### config.mk
export PLATFORM = asap7
export DESIGN_NAME = dmem_store_port_flat
export DESIGN_NICKNAME = d
export VERILOG_FILES = /design/src/rtl/dmem_store_port_if.sv /design/src/rtl/dmem_store_port.sv /design/src/flat_wrapper.sv
export SDC_FILE = /design/constraint.sdc
export NUM_CORES = 2
export LEC_CHECK = 0
export ABC_AREA = 1
export BUFFER_PORTS_ARGS = -buffer_cell BUFx2_ASAP7_75t_R
export CORE_MARGIN = 2
export CORE_UTILIZATION = 37
export CORNER = BC
export CTS_CLUSTER_SIZE = 28
export DETAILED_ROUTE_END_ITERATION = 8
export GPL_TIMING_DRIVEN = 1
export PLACE_DENSITY_LB_ADDON = 0.08
export SYNTH_ARGS = -nofsm -noshare
export SYNTH_HDL_FRONTEND = slang
export SYNTH_SLANG_ARGS = --single-unit
### constraint.sdc
# times in ps, capacitances in fF
create_clock -name clk -period 770 [get_ports clk]
set_input_delay 77 -clock clk [delete_from_list [all_inputs] [get_ports clk]]
set_output_delay 77 -clock clk [all_outputs]
set_load 0.5 [all_outputs]
### src/rtl/dmem_store_port_if.sv
// Store/read bus between the single-cycle core and the data memory responder.
// The core drives the store request; the memory answers with the addressed word.
interface dmem_store_port_if;
    logic [1:0]  memwrite;
    logic [31:0] dataadr;
    logic [31:0] writedata;
    logic [31:0] readdata;

    modport master (output memwrite, output dataadr, output writedata, input readdata);
    modport slave  (input memwrite, input dataadr, input writedata, output readdata);
endinterface

### src/rtl/dmem_store_port.sv
// Data memory responder: byte/halfword/word stores with lane merge, alignment and
// range checks, a zero-fill sweep after reset, a sticky fault flag and a store counter.
module dmem_store_port #(
    parameter int DEPTH_WORDS = 64,
    parameter int CNT_W       = 16
) (
    input  logic                 clk,
    input  logic                 reset,
    dmem_store_port_if.slave     bus,
    output logic                 busy,
    output logic                 fault,
    output logic [CNT_W-1:0]     storecount
);
    localparam int              AW        = $clog2(DEPTH_WORDS);
    localparam logic [29:0]     DEPTH_LIM = 30'(DEPTH_WORDS);
    localparam logic [AW-1:0]   LAST_IDX  = AW'(DEPTH_WORDS - 1);

    typedef enum logic {CLEAR, READY} state_t;

    state_t          state;
    logic [AW-1:0]   sweep_idx;
    logic [31:0]     mem [DEPTH_WORDS];

    logic [29:0]     widx;
    logic            in_range;
    logic            aligned;
    logic            accept;
    logic            reject;
    logic [3:0]      lane_en;
    logic [31:0]     lane_data;

    assign widx     = bus.dataadr[31:2];
    assign in_range = widx < DEPTH_LIM;

    // Replicating the store data across lanes lets every lane take its byte from the same position.
    always_comb begin
        aligned   = 1'b1;
        lane_en   = 4'b0000;
        lane_data = bus.writedata;
        case (bus.memwrite)
            2'b01: begin
                lane_en   = 4'b0001 << bus.dataadr[1:0];
                lane_data = {4{bus.writedata[7:0]}};
            end
            2'b10: begin
                aligned   = ~bus.dataadr[0];
                lane_en   = bus.dataadr[1] ? 4'b1100 : 4'b0011;
                lane_data = {2{bus.writedata[15:0]}};
            end
            2'b11: begin
                aligned   = (bus.dataadr[1:0] == 2'b00);
                lane_en   = 4'b1111;
            end
            default: ;
        endcase
    end

    assign accept = (state == READY) && (bus.memwrite != 2'b00) && in_range && aligned;
    assign reject = (bus.memwrite != 2'b00) && !accept;

    always_ff @(posedge clk or negedge reset) begin
        if (!reset) begin
            state      <= CLEAR;
            sweep_idx  <= '0;
            busy       <= 1'b1;
            fault      <= 1'b0;
            storecount <= '0;
        end else begin
            case (state)
                CLEAR: begin
                    sweep_idx <= sweep_idx + 1'b1;
                    if (sweep_idx == LAST_IDX) begin
                        state <= READY;
                        busy  <= 1'b0;
                    end
                end
                READY: ;
                default: state <= CLEAR;
            endcase
            if (reject)
                fault <= 1'b1;
            if (accept && (storecount != '1))
                storecount <= storecount + 1'b1;
        end
    end

    // The array has no reset; the sweep is what re-zeroes it.
    always_ff @(posedge clk) begin
        if (state == CLEAR) begin
            mem[sweep_idx] <= '0;
        end else if (accept) begin
            for (int k = 0; k < 4; k++) begin
                if (lane_en[k])
                    mem[widx[AW-1:0]][8*k +: 8] <= lane_data[8*k +: 8];
            end
        end
    end

    always_comb begin
        bus.readdata = '0;
        if (!busy && in_range)
            bus.readdata = mem[widx[AW-1:0]];
    end
endmodule

### src/flat_wrapper.sv
// flat-port wrapper written by rule: the top's interface ports become plain ports
module dmem_store_port_flat 
#(
    parameter int DEPTH_WORDS = 64,
    parameter int CNT_W       = 16
)
  (clk, reset, busy, fault, storecount, bus_memwrite, bus_dataadr, bus_writedata, bus_readdata);
  dmem_store_port_if bus_i ();
  input  logic clk;
  input  logic reset;
  output logic busy;
  output logic fault;
  output logic [CNT_W-1:0] storecount;
  input wire logic [$bits(bus_i.memwrite)-1:0] bus_memwrite;
  input wire logic [$bits(bus_i.dataadr)-1:0] bus_dataadr;
  input wire logic [$bits(bus_i.writedata)-1:0] bus_writedata;
  output wire logic [$bits(bus_i.readdata)-1:0] bus_readdata;
  assign bus_i.memwrite = bus_memwrite;
  assign bus_i.dataadr = bus_dataadr;
  assign bus_i.writedata = bus_writedata;
  assign bus_readdata = bus_i.readdata;
  dmem_store_port #(.DEPTH_WORDS(DEPTH_WORDS), .CNT_W(CNT_W)) u_core (.clk(clk), .reset(reset), .bus(bus_i), .busy(busy), .fault(fault), .storecount(storecount));
endmodule
==> flow_metrics.env <==
export IMPL_synth_area_leaders="DFFHQNx1_ASAP7_75t_R, NAND3x2_ASAP7_75t_R, OAI21x1_ASAP7_75t_R, NAND2x2_ASAP7_75t_R, AO21x1_ASAP7_75t_R"
export IMPL_post_route_drc_count=0
export IMPL_setup_viol=0
export IMPL_synth_lib_cells_used_distinct=43
export IMPL_synthesis_instances=15400
export IMPL_synth_largest_area_cell="DFFHQNx1_ASAP7_75t_R"
export IMPL_timing_critical_path_required_ps=693
export IMPL_max_freq_mhz=1650
export IMPL_synth_most_common_cell="OAI21x1_ASAP7_75t_R"
export IMPL_r2r_end="u_core.mem[54][16]"
export IMPL_layout_drive_gt1_share_pct=32.7
export IMPL_synth_cells_most_frequent="OAI21x1_ASAP7_75t_R, INVx1_ASAP7_75t_R, DFFHQNx1_ASAP7_75t_R"
export IMPL_number_of_nets_at_the_end_of_the_flow=15100
export IMPL_status="finished, violations left"
export IMPL_routed_via_count=137000
export IMPL_synth_seq_cells=2073
export IMPL_m2Wirelength_mm=31.4
export IMPL_first_global_vias=118000
export IMPL_drt_iter0_markers=2158
export IMPL_setup_worst_path_end_class="output port"
export IMPL_synth_main_ff_cell="DFFHQNx1_ASAP7_75t_R"
export IMPL_grt_first_pass_wirelength_mm=94.0
export IMPL_clk_pin_slew_worst_paths_ps=15
export IMPL_crit_slowest_cell="INVx3_ASAP7_75t_R"
export IMPL_die_area_um2=6850
export IMPL_drt_wirelength_per_cell_um=4.27
export IMPL_rows=291
export IMPL_worstPathCellList="BUFx8, INVx3, BUFx6f, AO21x1, AO21x1, NAND2x1, NAND2x1, AO21x1, AOI21x1, OAI21x1, AOI21x1, BUFx2"
export IMPL_clock_root_buffer="BUFx16f_ASAP7_75t_R"
export IMPL_synth_largest_type_area_fraction_pct=26.0
export IMPL_setup_repair_after_global_routing_missed_its_margin="false"
export IMPL_netlist_area_um2=2290
export IMPL_grt_overflow=0
export IMPL_min_period_ps=606
export IMPL_number_of_instances_resized_during_post_cts_repair=0
export IMPL_fillers=28500
export IMPL_ff_latch_area_um2=607
export IMPL_m3RoutedLength_mm=32.9
export IMPL_clkLatencyLatePin_ps=107
export IMPL_period_share_pct=78.7
export IMPL_worst_path_fanout_max=40
export IMPL_worst_clock_skew_ps=11.5
export IMPL_wl_m4_mm=4.16
export IMPL_max_stage_delay_ps=84
export IMPL_design_portCount=118
export IMPL_die_outline_width_um=82.8
export IMPL_worst_r2r_path_depth=12
export IMPL_initial_core_util_pct=37.1
export IMPL_synth_warning_count=1
export IMPL_clock_tree_from_tritoncts="built"
export IMPL_antenna_left=0
export IMPL_wl_mm=69.2
export IMPL_min_delay_path_class="in2async"
export IMPL_maximum_number_of_pins_on_one_net_before_global_route_repair=100
export IMPL_crit_top_cell="AO21x1_ASAP7_75t_R"
export IMPL_cpLargestDelayFamily="buffers and inverters"
export IMPL_vdd_drop_max_v=0.00267
export IMPL_timing_worst_slew_pin_value_ps=323
export IMPL_clock_sinks=2073
export IMPL_die_h_um=82.8
export IMPL_numPortBuffers=117
export IMPL_maxCapViolations=0
export IMPL_timing_max_slew_rel_slack_pct=-0.878
export IMPL_leakagePower_nw=1530
export IMPL_highest_layer="M7"
export IMPL_crit_path_buf_inv_count=4
export IMPL_critPathArrivalTime_ps=529
export IMPL_grtUsageTotal_pct=11.8
export IMPL_multi_input_comb_area_um2=1420
export IMPL_start_kind="input pin"
export IMPL_failed_checks="slew limit"
export IMPL_syn2layout_area_growth_pct=1.13
export IMPL_r2r_slack_ps=170
export IMPL_totalNegativeSetupSlack_ps=0
export IMPL_clock_tree_htree_level_count=4
export IMPL_ctsLongestPathBuffers=4
export IMPL_r2r_start="u_core.state"
export IMPL_antenna_diode_count=0
export IMPL_timing_hold_violations_final=0
export IMPL_hold_slack_ps=39.4
export IMPL_hpwl_reported_at_the_end_of_detailed_placement_mm=46.0
export IMPL_path_class="in2out"
export IMPL_cts_buffers=138
export IMPL_ys_seq_area_share_pct=26.4
export IMPL_core_area_um2=6180
export IMPL_avgViaCountPerCell=8.48
export IMPL_globalplace_congestion=0.578
export IMPL_crit_cells=12
export IMPL_postSynthAreaPerCell_um2=0.149
export IMPL_power_per_cell_area_nw_per_um2=3880
export IMPL_slew_violations=4
export IMPL_async_flop_share_pct=1.21
export IMPL_dr_pass1_iters=6
==> layout make-up <==
| cell class | instances | area share, % |
|---|---|---|
| repair buffers | 991 | 4.31 |
| tie cells | 25 | 0.0471 |
| multi-input cells | 9725 | 61.1 |
| inverters | 2110 | 3.99 |
| well taps | 1021 | 1.28 |
| flip-flops and latches | 2073 | 26.1 |
| clock buffers | 209 | 2.95 |
| clock inverters | 30 | 0.137 |
==> power breakdown <==
group | total [mW] | switching (mW) | internal (mW) | leakage, nW
Combinational | 0.611 | 0.361 | 0.249 | 1120
Sequential | 4.04 | 0 | 4.04 | 341
Clock | 4.36 | 1.72 | 2.64 | 71.6
==> sequential cells by signal, indices dropped and copies added (netlist names) <==
register / count
u_core.fault: 1
u_core.mem: 2048
u_core.busy: 1
u_core.state: 1
u_core.sweep_idx: 6
u_core.storecount: 16
==> layer usage <==
metal  GRT usage, %  up-vias
M1                -    47400
M4             2.29      391
M5            0.843        3
M6                0        3
M3             23.3     5283
M2             30.8    84100
M7                0        -
==> metrics by stage <==
step	power [mW]	setup slack [ps]	cell area, um^2	std cells	utilization [%]
floorplan	4.63	426	2300	15500	-
global placement	4.78	117	2250	15900	36.4
detailed placement	4.78	114	2250	15900	36.4
CTS	9.06	169	2320	16200	37.5
global route	9.19	148	2320	16200	37.5
finish	9.01	164	2320	16200	37.5
==> layout by cell type, fill, tap and decap left out, types with 132 or more instances in the layout <==
cell type             instances
BUFx6f_ASAP7_75t_R          242
OAI21x1_ASAP7_75t_R        2268
NAND2x1_ASAP7_75t_R        1205
INVx1_ASAP7_75t_R          2096
NAND3x1_ASAP7_75t_R         139
AOI21x1_ASAP7_75t_R         132
OA21x2_ASAP7_75t_R          414
AO21x1_ASAP7_75t_R         1776
DFFHQNx1_ASAP7_75t_R       2048
NAND3x2_ASAP7_75t_R        1938
AND3x1_ASAP7_75t_R          193
BUFx2_ASAP7_75t_R           141
NAND2x2_ASAP7_75t_R        1217
NOR2x1_ASAP7_75t_R          183
BUFx3_ASAP7_75t_R           623
==> worst max-delay path by stage <==
| stage | startpoint | to | slack [ps] |
|---|---|---|---|
| finish | bus_dataadr[2] | bus_readdata[25] | 164 |
| global route | u_core.state | u_core.mem[54][16] | 148 |
| CTS | u_core.state | u_core.mem[54][16] | 169 |
| detailed placement | bus_memwrite[1] | u_core.mem[54][16] | 114 |
| global placement | bus_memwrite[1] | u_core.mem[54][16] | 117 |
| floorplan | bus_dataadr[3] | bus_readdata[30] | 426 |
==> kinds of logic (layout without fill, tap and decap cells) <==
family,after synthesis,count (layout),synth area share (%)
AO/OA/AOI/OAI,4670,4670,21.3
XOR/XNOR,17,17,0.119
buffers and inverters,3642,3340,11.8
flip-flops,2073,2073,26.4
other,1,25,0.00191
AND/OR/NAND/NOR,5038,5038,40.4
==> worst reg2reg max path, stage delays in order (launching register included) <==
cell                     delay (ps)
DFFASRHQNx1_ASAP7_75t_R          73
INVx2_ASAP7_75t_R                29
AND2x4_ASAP7_75t_R               19
OAI21x1_ASAP7_75t_R              41
NOR2x1_ASAP7_75t_R               16
BUFx3_ASAP7_75t_R                35
INVx2_ASAP7_75t_R                30
OAI21x1_ASAP7_75t_R              80
NOR3x2_ASAP7_75t_R               85
NAND2x2_ASAP7_75t_R              84
BUFx3_ASAP7_75t_R                61
OAI21x1_ASAP7_75t_R              23
NAND2x2_ASAP7_75t_R              11
==> timing repair <==
action,4_1_cts,5_1_grt
hold buffers,8,0
hold endpoints to repair,26,0
setup buffers,0,0
endpoints found under the setup margin,0,0
(Power assumes the default switching activity.)
